$ cat config.mk
export PLATFORM = asap7
export DESIGN_NAME = seq_mul_16_bit_flat
export DESIGN_NICKNAME = d
export VERILOG_FILES = /design/src/rtl/seq_mul_16_bit_pkg.sv /design/src/rtl/seq_mul_16_bit_if.sv /design/src/rtl/seq_mul_16_bit_datapath.sv /design/src/rtl/seq_mul_16_bit.sv /design/src/flat_wrapper.sv
export SDC_FILE = /design/constraint.sdc
export NUM_CORES = 1
export LEC_CHECK = 0
export BUFFER_PORTS_ARGS = -buffer_cell BUFx4_ASAP7_75t_R
export CAP_MARGIN = 0
export CELL_PAD_IN_SITES_DETAIL_PLACEMENT = 0
export CELL_PAD_IN_SITES_GLOBAL_PLACEMENT = 1
export CORE_AREA = 1 1 16.5 16.7
export CORNER = TC
export CTS_CLUSTER_SIZE = 20
export DETAILED_ROUTE_END_ITERATION = 10
export DIE_AREA = 0 0 17.5 17.7
export GPL_TIMING_DRIVEN = 0
export MAX_ROUTING_LAYER = M5
export PLACE_DENSITY_LB_ADDON = 0.08
export SLEW_MARGIN = 20
export SYNTH_ARGS = -nofsm -noshare
export SYNTH_HDL_FRONTEND = slang
export SYNTH_SLANG_ARGS = --single-unit
$ cat constraint.sdc
# times in ps, capacitances in fF
create_clock -name clk -period 830 [get_ports clk]
set_input_delay 83 -clock clk [delete_from_list [all_inputs] [get_ports clk]]
set_output_delay 83 -clock clk [all_outputs]
set_load 5 [all_outputs]
$ cat src/rtl/seq_mul_16_bit_pkg.sv
// Shared definitions for the sequential shift-add multiplier: state encoding,
// default operand width and the iteration-counter width derivation.
package seq_mul_16_bit_pkg;

    localparam int DEF_WIDTH = 16;

    typedef enum logic [1:0] {
        IDLE = 2'd0,
        RUN  = 2'd1,
        DONE = 2'd2
    } state_t;

    // Smallest counter width whose range exceeds the operand width.
    function automatic int calc_cnt_w(input int width);
        return $clog2(width + 1);
    endfunction

endpackage

$ cat src/rtl/seq_mul_16_bit_if.sv
// Request/result bundle between the multiplier and its requester.
interface seq_mul_16_bit_if #(
    parameter int WIDTH = seq_mul_16_bit_pkg::DEF_WIDTH
) ();

    logic             start;
    logic [WIDTH-1:0] a;
    logic [WIDTH-1:0] b;
    logic             busy;
    logic             done;
    logic [WIDTH-1:0] product;
    logic             ovf;

    modport master (
        output start, a, b,
        input  busy, done, product, ovf
    );

    modport slave (
        input  start, a, b,
        output busy, done, product, ovf
    );

endinterface

$ cat src/rtl/seq_mul_16_bit_datapath.sv
// Shift-add datapath: accumulator, multiplicand/multiplier shift registers and adder.
// Optional SEQ_MUL_EARLY_EXIT_EN adds the "remaining multiplier is zero" flag.
module seq_mul_datapath #(
    parameter int WIDTH = seq_mul_16_bit_pkg::DEF_WIDTH
) (
    input  logic               clk,
    input  logic               clr_n,
    input  logic               load,
    input  logic               step,
    input  logic [WIDTH-1:0]   a,
    input  logic [WIDTH-1:0]   b,
`ifdef SEQ_MUL_EARLY_EXIT_EN
    output logic               mplr_rest_zero,
`endif
    output logic [2*WIDTH-1:0] sum
);

    logic [2*WIDTH-1:0] acc_r;
    logic [2*WIDTH-1:0] mcand_r;
    logic [WIDTH-1:0]   mplr_r;

    // Full-width partial-product add, no truncation.
    always_comb begin
        sum = acc_r;
        if (mplr_r[0]) begin
            sum = acc_r + mcand_r;
        end else begin
            sum = acc_r;
        end
    end

`ifdef SEQ_MUL_EARLY_EXIT_EN
    assign mplr_rest_zero = ((mplr_r >> 1) == {WIDTH{1'b0}});
`endif

    // Operand capture on load, one shift-add iteration per step.
    always_ff @(posedge clk or negedge clr_n) begin
        if (!clr_n) begin
            acc_r   <= {(2*WIDTH){1'b0}};
            mcand_r <= {(2*WIDTH){1'b0}};
            mplr_r  <= {WIDTH{1'b0}};
        end else if (load) begin
            acc_r   <= {(2*WIDTH){1'b0}};
            mcand_r <= {{WIDTH{1'b0}}, a};
            mplr_r  <= b;
        end else if (step) begin
            acc_r   <= sum;
            mcand_r <= mcand_r << 1;
            mplr_r  <= mplr_r >> 1;
        end else begin
            acc_r   <= acc_r;
            mcand_r <= mcand_r;
            mplr_r  <= mplr_r;
        end
    end

endmodule

$ cat src/rtl/seq_mul_16_bit.sv
// Iterative unsigned multiplier top: FSM, iteration counter and held result registers.
// Optional SEQ_MUL_EARLY_EXIT_EN ends RUN once the remaining multiplier bits are zero.
module seq_mul_16_bit
    import seq_mul_16_bit_pkg::*;
#(
    parameter int WIDTH = DEF_WIDTH,
    parameter int CNT_W = calc_cnt_w(WIDTH)
) (
    input  logic              clk,
    input  logic              clr_n,
    seq_mul_16_bit_if.slave   bus
);

    state_t             state_r;
    state_t             next_state_s;
    logic [CNT_W-1:0]   cnt_r;
    logic               load_s;
    logic               step_s;
    logic               last_s;
    logic               early_s;
    logic [2*WIDTH-1:0] sum_s;
    logic [WIDTH-1:0]   product_r;
    logic               ovf_r;
    logic               busy_r;
    logic               done_r;

`ifdef SEQ_MUL_EARLY_EXIT_EN
    logic               mplr_rest_zero_s;
    assign early_s = mplr_rest_zero_s;
`else
    assign early_s = 1'b0;
`endif

    seq_mul_datapath #(.WIDTH(WIDTH)) u_datapath (
        .clk            (clk),
        .clr_n          (clr_n),
        .load           (load_s),
        .step           (step_s),
        .a              (bus.a),
        .b              (bus.b),
`ifdef SEQ_MUL_EARLY_EXIT_EN
        .mplr_rest_zero (mplr_rest_zero_s),
`endif
        .sum            (sum_s)
    );

    // Next-state and datapath strobe decode.
    always_comb begin
        next_state_s = state_r;
        load_s       = 1'b0;
        step_s       = 1'b0;
        last_s       = 1'b0;
        case (state_r)
            IDLE: begin
                if (bus.start) begin
                    load_s       = 1'b1;
                    next_state_s = RUN;
                end else begin
                    next_state_s = IDLE;
                end
            end
            RUN: begin
                step_s = 1'b1;
                if ((cnt_r == CNT_W'(WIDTH - 1)) || early_s) begin
                    last_s       = 1'b1;
                    next_state_s = DONE;
                end else begin
                    next_state_s = RUN;
                end
            end
            DONE: begin
                next_state_s = IDLE;
            end
            default: begin
                next_state_s = IDLE;
            end
        endcase
    end

    // State, counter and result registers; busy/done registered from next state.
    always_ff @(posedge clk or negedge clr_n) begin
        if (!clr_n) begin
            state_r   <= IDLE;
            cnt_r     <= {CNT_W{1'b0}};
            product_r <= {WIDTH{1'b0}};
            ovf_r     <= 1'b0;
            busy_r    <= 1'b0;
            done_r    <= 1'b0;
        end else begin
            state_r <= next_state_s;
            busy_r  <= (next_state_s != IDLE);
            done_r  <= (next_state_s == DONE);
            if (load_s) begin
                cnt_r <= {CNT_W{1'b0}};
            end else if (step_s) begin
                cnt_r <= cnt_r + CNT_W'(1);
            end else begin
                cnt_r <= cnt_r;
            end
            if (last_s) begin
                product_r <= sum_s[WIDTH-1:0];
                ovf_r     <= |sum_s[2*WIDTH-1:WIDTH];
            end else begin
                product_r <= product_r;
                ovf_r     <= ovf_r;
            end
        end
    end

    assign bus.busy    = busy_r;
    assign bus.done    = done_r;
    assign bus.product = product_r;
    assign bus.ovf     = ovf_r;

endmodule

$ cat src/flat_wrapper.sv
// flat-port wrapper written by rule: the top's interface ports become plain ports
module seq_mul_16_bit_flat import seq_mul_16_bit_pkg::*;
#(
    parameter int WIDTH = DEF_WIDTH,
    parameter int CNT_W = calc_cnt_w(WIDTH)
)
  (clk, clr_n, bus_start, bus_a, bus_b, bus_busy, bus_done, bus_product, bus_ovf);
  seq_mul_16_bit_if #(.WIDTH(WIDTH)) bus_i ();
  input  logic clk;
  input  logic clr_n;
  input wire logic [$bits(bus_i.start)-1:0] bus_start;
  input wire logic [$bits(bus_i.a)-1:0] bus_a;
  input wire logic [$bits(bus_i.b)-1:0] bus_b;
  output wire logic [$bits(bus_i.busy)-1:0] bus_busy;
  output wire logic [$bits(bus_i.done)-1:0] bus_done;
  output wire logic [$bits(bus_i.product)-1:0] bus_product;
  output wire logic [$bits(bus_i.ovf)-1:0] bus_ovf;
  assign bus_i.start = bus_start;
  assign bus_i.a = bus_a;
  assign bus_i.b = bus_b;
  assign bus_busy = bus_i.busy;
  assign bus_done = bus_i.done;
  assign bus_product = bus_i.product;
  assign bus_ovf = bus_i.ovf;
  seq_mul_16_bit #(.WIDTH(WIDTH), .CNT_W(CNT_W)) u_core (.clk(clk), .clr_n(clr_n), .bus(bus_i));
endmodule
==> results of run 1 <==
## path summary, 6_finish.rpt
kind / cells past startpoint / slack (ps) / start / endpoint
setup / recovery: 13 / 289 / u_core.u_datapath.mcand_r[0]$_DFFE_PN0P_ / u_core.bus.ovf$_DFFE_PN0P_
hold / removal: 1 / 15 / clr_n / u_core.bus.product[5]$_DFFE_PN0P_
setup reg to reg: 13 / 289 / u_core.u_datapath.mcand_r[0]$_DFFE_PN0P_ / u_core.bus.ovf$_DFFE_PN0P_
hold reg to reg: 1 / 57 / u_core.u_datapath.mplr_r[1]$_DFFE_PN0P_ / u_core.u_datapath.mplr_r[1]$_DFFE_PN0P_
max in group asynchronous: 2 / 720 / clr_n / u_core.u_datapath.acc_r[22]$_DFFE_PN0P_
min in group clk: 2 / 36 / bus_b[15] / u_core.u_datapath.mplr_r[15]$_DFFE_PN0P_
## cell families after synthesis
kind of cell | Yosys count | share of synthesized area [%]
AO/OA/AOI/OAI | 249 | 25.1
AND/OR/NAND/NOR | 248 | 19.0
XOR/XNOR | 83 | 11.3
adder cells (fa/ha/maj) | 22 | 2.51
other | 1 | 0.0369
buffers and inverters | 152 | 8.37
flip-flops | 105 | 33.6
## layer usage
metal	global-route usage, %	vias to the layer above	part of all wire, %
M6	-	0	0
M3	20.6	409	50
M1	-	3178	-
M7	-	-	0
M5	2.05	0	1.7
M4	1.59	41	6.3
M2	26.6	4803	42
## layout make-up
type | count | area [um2]
Clock inverter | 7 | 1.17
Multi-Input combinational cell | 602 | 68.7
Tap cell | 114 | 3.32
Buffer | 75 | 6.55
Timing Repair Buffer | 55 | 6.05
Sequential cell | 105 | 39.8
Clock buffer | 9 | 0.919
Tie cell | 105 | 4.59
Fill cell | 1325 | 103
Inverter | 77 | 3.37
## registers in the layout, indices dropped and copies added (netlist names)
register                   cells
u_core.bus.done                1
u_core.bus.ovf                 1
u_core.state_r                 1
u_core.u_datapath.mplr_r      16
u_core.u_datapath.mcand_r     32
u_core.bus.busy                1
u_core.bus.product            16
u_core.cnt_r                   5
u_core.u_datapath.acc_r       32
## layout by cell type (no fill, tap or decap), drive strengths merged, types with 14 or more instances in the layout
master	count
AND2	39
OAI22	34
AND3	41
XOR2	33
AO21	48
DFFASRHQN	105
OAI21	29
NAND2	56
MAJ	21
AO32	21
INV	82
TIEHI	105
XNOR2	50
OR3	18
OA21	58
OR2	25
BUF	139
NOR2	41
OA211	14
## through the flow
stage               hold slack [ps]  area, um2  std cells  power [mW]
finish                         15.3        134       1149        1.21
global route                   11.2        134       1149        1.26
CTS                            35.5        134       1147        1.21
detailed placement             57.8        132       1131        1.13
global placement               57.7        132       1131        1.12
floorplan                      56.1        123        964        1.02
## critical path, delay by kind of cell, from the launching register on
family                   cells  cell delay (ps)
AND/OR/NAND/NOR              6              227
AO/OA/AOI/OAI                4              131
flip-flops                   1               85
adder cells (fa/ha/maj)      2               69
XOR/XNOR                     1               24
## power by group through the flow
| stage | combinational [mW] | sequential, mW | clock [mW] |
|---|---|---|---|
| 4_1_cts | 0.847 | 0.278 | 0.0864 |
| 3_5_place_dp | 0.845 | 0.283 | 0 |
| 6_report | 0.848 | 0.278 | 0.0853 |
| 3_3_place_gp | 0.842 | 0.282 | 0 |
| 2_1_floorplan | 0.740 | 0.277 | 0 |
| 5_1_grt | 0.884 | 0.282 | 0.0910 |
==> flow_metrics.tcl, run 1 <==
set metrics [dict create \
    utilization_pct 56.6 \
    cpMostUsedCell "OR5x1" \
    post_synth.cell_area_avg_um2 0.138 \
    initialDrtViolationCount 180 \
    htreeDepth 3 \
    async_flop_share_pct 100 \
    place.port_buffers 53 \
    crit_slowest_cell "DFFASRHQNx1" \
    comb_power_share_pct 70.0 \
    cts.repair.resized 0 \
    first_global_vias 7623 \
    hold_viol_final 0 \
    place_hpwl_um 1950 \
    cts_tree "done" \
    status "finished, final reports clean" \
    initial_core_util_pct 49.8 \
    p_sw_mw 0.542 \
    dr.pass1.iters 4 \
    diodes 0 \
    ys.flop_type "DFFASRHQNx1" \
    core_um2 238 \
    wire_per_inst_um 2.30 \
    grt.overflow.total 0 \
    numCtsBuffers 9 \
    ys_seq_elements 105 \
    die_x_um 17.5 \
    path_max_fanout 5 \
    grt_usage_pct 13.5 \
    intPower_mw 0.668 \
    cts_buffer_depth 2 \
    skew_ps 6.53 \
    gp_congestion 0.671 \
    path_clk_slew_ps 36 \
    synth.yosys.seq_area_share_pct 33.6 \
    drv_slew 0 \
    slowest_delay_ps 85 \
    start_kind "register" \
    setup_viol 0 \
    antenna_left 0 \
    relSlewSlack_pct 68.8 \
    worst_pin_slew_ps 100 \
    fp.dieH_um 17.7 \
    yosys_warnings 1 \
    synth_area_leader_cell "DFFASRHQNx1" \
    timing.fmax_mhz 1850 \
    rsz0062_at_grt "no" \
    cp-end-kind "register" \
    num-nets-final 1066 \
    ys_top_cells_by_count "DFFASRHQNx1 (105), INVx1 (77), OA21x2 (58), NAND2x1 (56), BUFx2 (52)" \
    synthMostInstantiatedCell "DFFASRHQNx1" \
    vias_per_cell 7.34 \
    grt_max_degree 106 \
    routed-via-count 8431 \
    fin_tns_setup_ps 0 \
    post-place-ws_ps 298 \
    timing.final.ws_setup_ps 289 \
    p_leak_nw 103 \
    rows 57 \
    boundaryPins 54 \
    synthTopCellsByArea "DFFASRHQNx1 (34%), XNOR2x2 (6.1%), OA21x2 (5.0%)" \
    dr_wl_m4_um 167 \
    cts_sinks 105 \
    dr_wl_m3_um 1310 \
    grt_pass1_wl_um 4100 \
    power.density_nw_per_um2 9000 \
    final_layout_size_suffix_gt1_share_pct 37.8 \
    p_sw_share_pct 44.8 \
    clock_latency_ps 71 \
    syn-instance-count 860 \
    synth_top_cell_area_share_pct 33.6 \
    synth.distinct_cells 45 \
    maxCapViolations 0 \
    ir_worst_vdd_v 0.00284 \
    wirelength_um 2640 \
    synth_area_um2 118 \
    finalCriticalPeriod_ps 541 \
    hp-class "input pin to async pin" \
    path_cells "NOR2x1, FAx1, MAJx2, OA211x2, OR2x6, OA21x2, OR5x1, OA211x2, XNOR2x1, OR2x2, OR5x1, OR5x1, OA31x2" \
    cts_root_buf "BUFx4" \
    drt-m2-wl_um 1120 \
    crit_type "register to register" \
    dieArea_um2 310 \
    share_seq_of_total_power_pct 22.9 \
    post-route-period-util_pct 65.2 \
    required_ps 898 \
    postCtsSetupRepairBufs 0 \
    drc 0 \
    pwr-share-clk_pct 7.0 \
    syn_to_final_growth_pct 13.5 \
    cts_hold_buf 0 \
    arrival_ps 610 \
]
No activity file was read; power rests on OpenSTA's default activity.
==> inputs of run 2 (changes only) <==
==> constraint.sdc (replaced) <==
# times in ps, capacitances in fF
create_clock -name clk -period 507 [get_ports clk]
set_input_delay 50.7 -clock clk [delete_from_list [all_inputs] [get_ports clk]]
set_output_delay 50.7 -clock clk [all_outputs]
set_load 5 [all_outputs]
==> flow_metrics.tcl, run 2 (same netlist as run 1, synthesis figures left out) <==
set metrics [dict create \
    routed-via-count 8481 \
    required_ps 575 \
    top_regs "u_core.u_datapath.acc_r (32), u_core.u_datapath.mcand_r (32)" \
    relSlewSlack_pct 72.0 \
    wirelength_um 2670 \
    cts_sinks 105 \
    crit_family "simple AND/OR/NAND/NOR gates" \
    path_max_fanout 3 \
    num-nets-final 1079 \
    htreeDepth 3 \
    utilization_pct 57.1 \
    p_leak_nw 105 \
    initialDrtViolationCount 196 \
    worst_pin_slew_ps 89.7 \
    arrival_ps 570 \
    timing.fmax_mhz 1990 \
    grt_pass1_wl_um 4110 \
    skew_ps 6.98 \
    cpMostUsedCell "OR4x1" \
    power.density_nw_per_um2 14700 \
    drv_slew 0 \
    slowest_delay_ps 70 \
    cp-end-kind "register" \
    dp.cells 1131 \
    hp-class "input pin to register" \
    post-place-ws_ps -24.7 \
    dr.pass1.iters 4 \
    first_global_vias 7665 \
    boundaryPins 54 \
    diodes 0 \
    numCtsBuffers 9 \
    grt_max_degree 106 \
    wire_per_inst_um 2.30 \
    layout.cells.non_filler 1162 \
    cts_tree "done" \
    path_cells "NOR2x1, FAx1, MAJx2, OA211x2, OR4x1, AO21x2, OA21x2, XOR2x2, AND2x2, XNOR2x2, OR4x1, OR5x1, OA31x2" \
    grt_usage_pct 13.6 \
    syn_to_final_growth_pct 14.7 \
    maxCapViolations 0 \
    grt.overflow.total 0 \
    placed_area_um2 132 \
    fin_hold_ws_ps 5.14 \
    die_x_um 17.5 \
    core_um2 238 \
    cts_buffer_depth 2 \
    final_area_um2 136 \
    fin_tns_setup_ps 0 \
    setup_viol 0 \
    rows 57 \
    start_kind "register" \
    post-route-period-util_pct 99.1 \
    drc 0 \
    place.port_buffers 53 \
    gp_congestion 0.671 \
    ir_worst_vdd_v 0.00466 \
    timing.final.ws_setup_ps 4.78 \
    antenna_left 0 \
    rsz0062_at_grt "yes" \
    path_clk_slew_ps 34 \
    clock_latency_ps 72 \
    crit_type "register to register" \
    dieArea_um2 310 \
    hold_viol_final 0 \
    path_buf_inv 0 \
    final_layout_size_suffix_gt1_share_pct 38.8 \
    mostFrequentLayoutCells "DFFASRHQNx1 (105), TIEHIx1 (105), INVx1 (75), BUFx4 (63), OA21x2 (58)" \
    fp.dieH_um 17.7 \
    status "finished, final reports clean" \
    crit_slowest_cell "DFFASRHQNx1" \
    finalCriticalPeriod_ps 502 \
    cts_root_buf "BUFx4" \
    place_hpwl_um 1950 \
    initial_core_util_pct 49.8 \
    power.total_mw 1.99 \
    vias_per_cell 7.30 \
]
## run 2: cell count changes in the layout (fill, tap and decap cells not counted), sizes merged
cell	change
BUF	+13
## run 2: layout make-up
type	count	area, um2
multi-input cells	602	68.7
plain buffers	75	6.55
fillers	1310	102
flip-flops and latches	105	39.8
inverters	77	3.40
tie cells	105	4.59
clock buffers	9	0.919
repair buffers	68	7.39
clock inverters	7	1.17
well taps	114	3.32
## run 2: worst paths after layout
path / startpoint / to / cells after the start / slack [ps]
setup / recovery: u_core.u_datapath.mcand_r[0]$_DFFE_PN0P_ / u_core.bus.ovf$_DFFE_PN0P_ / 13 / 5
hold / removal: bus_b[15] / u_core.u_datapath.mplr_r[15]$_DFFE_PN0P_ / 2 / 5
setup reg to reg: u_core.u_datapath.mcand_r[0]$_DFFE_PN0P_ / u_core.bus.ovf$_DFFE_PN0P_ / 13 / 5
hold reg to reg: u_core.u_datapath.mplr_r[1]$_DFFE_PN0P_ / u_core.u_datapath.mplr_r[1]$_DFFE_PN0P_ / 1 / 57
max in group asynchronous: clr_n / u_core.bus.product[1]$_DFFE_PN0P_ / 3 / 445
min in group asynchronous: clr_n / u_core.bus.product[8]$_DFFE_PN0P_ / 3 / 15
## run 2: repair_timing
item,in CTS,in global routing
hold endpoints to repair,0,20
pin swaps,3,7
resized for setup,3,0
hold buffers,0,2
setup endpoints to repair,1,1
setup buffers,7,4
## run 2: where the power goes
| group | leakage [nW] | total [mW] | switching (mW) | internal [mW] |
|---|---|---|---|---|
| Combinational | 85.6 | 1.40 | 0.721 | 0.677 |
| Clock | 2.01 | 0.140 | 0.0984 | 0.0417 |
| Sequential | 17.6 | 0.454 | 0.0734 | 0.381 |
| Total | 105 | 1.99 | 0.893 | 1.10 |
## run 2: layer usage
| layer | wire length [um] | part of all wire (%) | track usage [%] | vias up |
|---|---|---|---|---|
| M7 | 0 | 0 | - | - |
| M6 | 0 | 0 | - | 0 |
| M5 | 45 | 1.7 | 2.05 | 0 |
| M4 | 160 | 6.0 | 1.59 | 45 |
| M3 | 1330 | 50 | 20.7 | 395 |
| M2 | 1140 | 43 | 26.6 | 4838 |
| M1 | - | - | - | 3203 |
==> inputs of run 3 (changes only) <==
--- a/config.mk
+++ b/config.mk
@@ -5,15 +5,16 @@
 export SDC_FILE = /design/constraint.sdc
 export NUM_CORES = 1
 export LEC_CHECK = 0
+export ABC_AREA = 1
 export BUFFER_PORTS_ARGS = -buffer_cell BUFx4_ASAP7_75t_R
 export CAP_MARGIN = 0
 export CELL_PAD_IN_SITES_DETAIL_PLACEMENT = 0
 export CELL_PAD_IN_SITES_GLOBAL_PLACEMENT = 1
-export CORE_AREA = 1 1 16.5 16.7
+export CORE_AREA = 1 1 17 17.2
 export CORNER = TC
 export CTS_CLUSTER_SIZE = 20
 export DETAILED_ROUTE_END_ITERATION = 10
-export DIE_AREA = 0 0 17.5 17.7
+export DIE_AREA = 0 0 18 18.2
 export GPL_TIMING_DRIVEN = 0
 export MAX_ROUTING_LAYER = M5
 export PLACE_DENSITY_LB_ADDON = 0.08
==> flow_metrics.tcl, run 3 <==
set metrics [dict create \
    synthTopCellsByArea "DFFASRHQNx1 (32%), NOR2x1 (9.0%), OAI21x1 (8.2%)" \
    status "finished, final reports clean" \
    num-nets-final 1208 \
    arrival_ps 487 \
    final_layout_size_suffix_gt1_share_pct 20.4 \
    drc 0 \
    post-route-period-util_pct 86.0 \
    synth.yosys.seq_area_share_pct 31.8 \
    drv_slew 0 \
    crit_path_start "u_core.u_datapath.mcand_r[1]$_DFFE_PN0P_" \
    yosys_warnings 1 \
    timing.fmax_mhz 2290 \
    path_buf_inv 3 \
    gp_congestion 0.636 \
    place_hpwl_um 2340 \
    clock_latency_ps 72 \
    syn-instance-count 998 \
    synth_top_cell_area_share_pct 31.8 \
    final_common_cell "INVx1" \
    syn_to_final_growth_pct 13.4 \
    antenna_left 0 \
    power.density_nw_per_um2 14700 \
    p_leak_nw 96.4 \
    htreeDepth 3 \
    setup_viol 0 \
    wire_per_inst_um 2.20 \
    cpMostUsedCell "OAI21x1" \
    ys_top_cells_by_count "INVx1 (181), NOR2x1 (129), DFFASRHQNx1 (105), NAND2x1 (98), OAI21x1 (88)" \
    dr.pass1.iters 4 \
    crit_type "register to register" \
    diodes 0 \
    start_kind "register" \
    cts_sinks 105 \
    fin_tns_setup_ps 0 \
    hold_viol_final 0 \
    top_layer "M5" \
    ir_worst_vdd_v 0.00589 \
    first_global_vias 8219 \
    core_um2 254 \
    power.total_mw 2.09 \
    dieArea_um2 328 \
    numCtsBuffers 9 \
    placed_area_um2 139 \
    async_flop_share_pct 100 \
    cts.repair.resized 0 \
    final_area_um2 142 \
    boundaryPins 54 \
    path_cells "INVx1, FAx1, INVx1, NAND2x1, NOR2x1, OAI21x1, OAI21x1, NAND2x2, INVx2, OAI21x1, NAND2x1, OAI21x1, NOR2x1, NAND2x1, NOR2x1, AOI21x1" \
    mostFrequentLayoutCells "INVx1 (181), NOR2x1 (129), DFFASRHQNx1 (105), TIEHIx1 (105), NAND2x1 (98)" \
    hold_start "bus_b[5]" \
    initial_core_util_pct 49.3 \
    cts_buffer_depth 2 \
    synthMostInstantiatedCell "INVx1" \
    maxCapViolations 0 \
    grt_usage_pct 14.0 \
    cts_tree "done" \
    synth.distinct_cells 31 \
    finalCriticalPeriod_ps 436 \
    wirelength_um 2850 \
    grt_pass1_wl_um 4380 \
    routed-via-count 9160 \
    skew_ps 8.00 \
    synth_area_um2 125 \
    rows 59 \
    post_synth.cell_area_avg_um2 0.125 \
    fp.dieH_um 18.2 \
    die_x_um 18 \
    relSlewSlack_pct 71.1 \
    grt_max_degree 44 \
    top_regs "u_core.u_datapath.acc_r (32), u_core.u_datapath.mcand_r (32)" \
    drt-m2-wl_um 1260 \
    slowest_delay_ps 81 \
    dr_wl_m4_um 232 \
    place.port_buffers 53 \
    crit_slowest_cell "DFFASRHQNx1" \
    r2r_start "u_core.u_datapath.mcand_r[1]$_DFFE_PN0P_" \
    grt.overflow.total 0 \
    rsz0062_at_grt "no" \
    ys.flop_type "DFFASRHQNx1" \
    cts_root_buf "BUFx4" \
    crit_family "simple AND/OR/NAND/NOR gates" \
    ys_seq_elements 105 \
    dr_wl_m3_um 1320 \
    fin_hold_ws_ps 5.17 \
    initialDrtViolationCount 182 \
    synth_area_leader_cell "DFFASRHQNx1" \
    cp-end-kind "register" \
    path_clk_slew_ps 37 \
    vias_per_cell 7.07 \
    path_max_fanout 4 \
    required_ps 558 \
    hp-class "input pin to register" \
    worst_pin_slew_ps 92.5 \
    nFillCells 1468 \
]
## run 3: cell types whose count changed in the layout (fill, tap and decap cells not counted), moves of 42 or more
| cell | change |
|---|---|
| INVx1 | +106 |
| NOR2x1 | +88 |
| OAI21x1 | +59 |
| AOI21x1 | +56 |
| OA21x2 | -54 |
| NAND2x1 | +42 |
## run 3: through the flow
| step | util [%] | worst slack (ps) | instances |
|---|---|---|---|
| floorplan | - | 127 | 1102 |
| global placement | 54.5 | 80.2 | 1273 |
| detailed placement | 54.9 | 75.1 | 1275 |
| CTS | 55.8 | 72.6 | 1294 |
| global route | 55.9 | 53.5 | 1295 |
| finish | 55.9 | 71.0 | 1295 |
## run 3: worst paths after layout
path | endpoint | slack, ps | cells past startpoint
worst max-delay path | u_core.bus.ovf$_DFFE_PN0P_ | 71 | 16
min in group asynchronous | u_core.u_datapath.mcand_r[28]$_DFFE_PN0P_ | 15 | 3
worst max register to register | u_core.bus.ovf$_DFFE_PN0P_ | 71 | 16
worst min register to register | u_core.u_datapath.mcand_r[31]$_DFFE_PN0P_ | 58 | 1
max in group asynchronous | u_core.bus.product[9]$_DFFE_PN0P_ | 351 | 5
worst min-delay path | u_core.u_datapath.mplr_r[5]$_DFFE_PN0P_ | 5 | 2
## run 3: per-layer routing
layer / vias to the layer above / global-route usage (%)
M4: 39 / 2.03
M7: - / -
M2: 5164 / 28.4
M3: 464 / 20.5
M6: 0 / -
M5: 0 / 1.43
M1: 3493 / -
## run 3: worst register-to-register path: stages (launching register included)
cell and delay (ps):
DFFASRHQNx1 81, INVx1 30, FAx1 41, INVx1 22
NAND2x1 25, NOR2x1 16, OAI21x1 30, OAI21x1 32
NAND2x2 24, INVx2 10, OAI21x1 13, NAND2x1 11
OAI21x1 16, NOR2x1 18, NAND2x1 17, NOR2x1 17
AOI21x1 16
## run 3: logic make-up (layout without fill, tap and decap cells)
| kind of cell | Yosys count | count (layout) | share of synthesized area [%] |
|---|---|---|---|
| other | 1 | 105 | 0.0350 |
| AO/OA/AOI/OAI | 277 | 277 | 25.8 |
| flip-flops | 105 | 105 | 31.8 |
| XOR/XNOR | 68 | 68 | 8.74 |
| adder cells (fa/ha/maj) | 8 | 8 | 0.898 |
| AND/OR/NAND/NOR | 306 | 306 | 23.2 |
| buffers and inverters | 233 | 308 | 9.52 |
## run 3: area by class of cell
cell class / instances / area (um2) / area share [%]
sequential: 105 / 39.8 / 28.1
multi-input combinational: 659 / 73.2 / 51.7
tie: 105 / 4.59 / 3.24
timing repair buffer: 59 / 6.58 / 4.64
clock inverter: 5 / 0.904 / 0.638
tap: 118 / 3.44 / 2.43
inverter: 187 / 8.27 / 5.83
clock buffer: 11 / 1.30 / 0.915
buffer: 46 / 3.63 / 2.56
## run 3: what timing repair did
item	CTS	global route
hold buffers	3	1
hold endpoints to repair	22	1
setup buffers	0	0
## run 3: where the power goes
part           internal, mW  switching [mW]  total (mW)  leakage (nW)
logic                 0.607           0.838        1.45          77.1
clock network        0.0537          0.0922       0.146          2.28
registers             0.378           0.120       0.498          17.0
total                  1.04            1.05        2.09          96.4
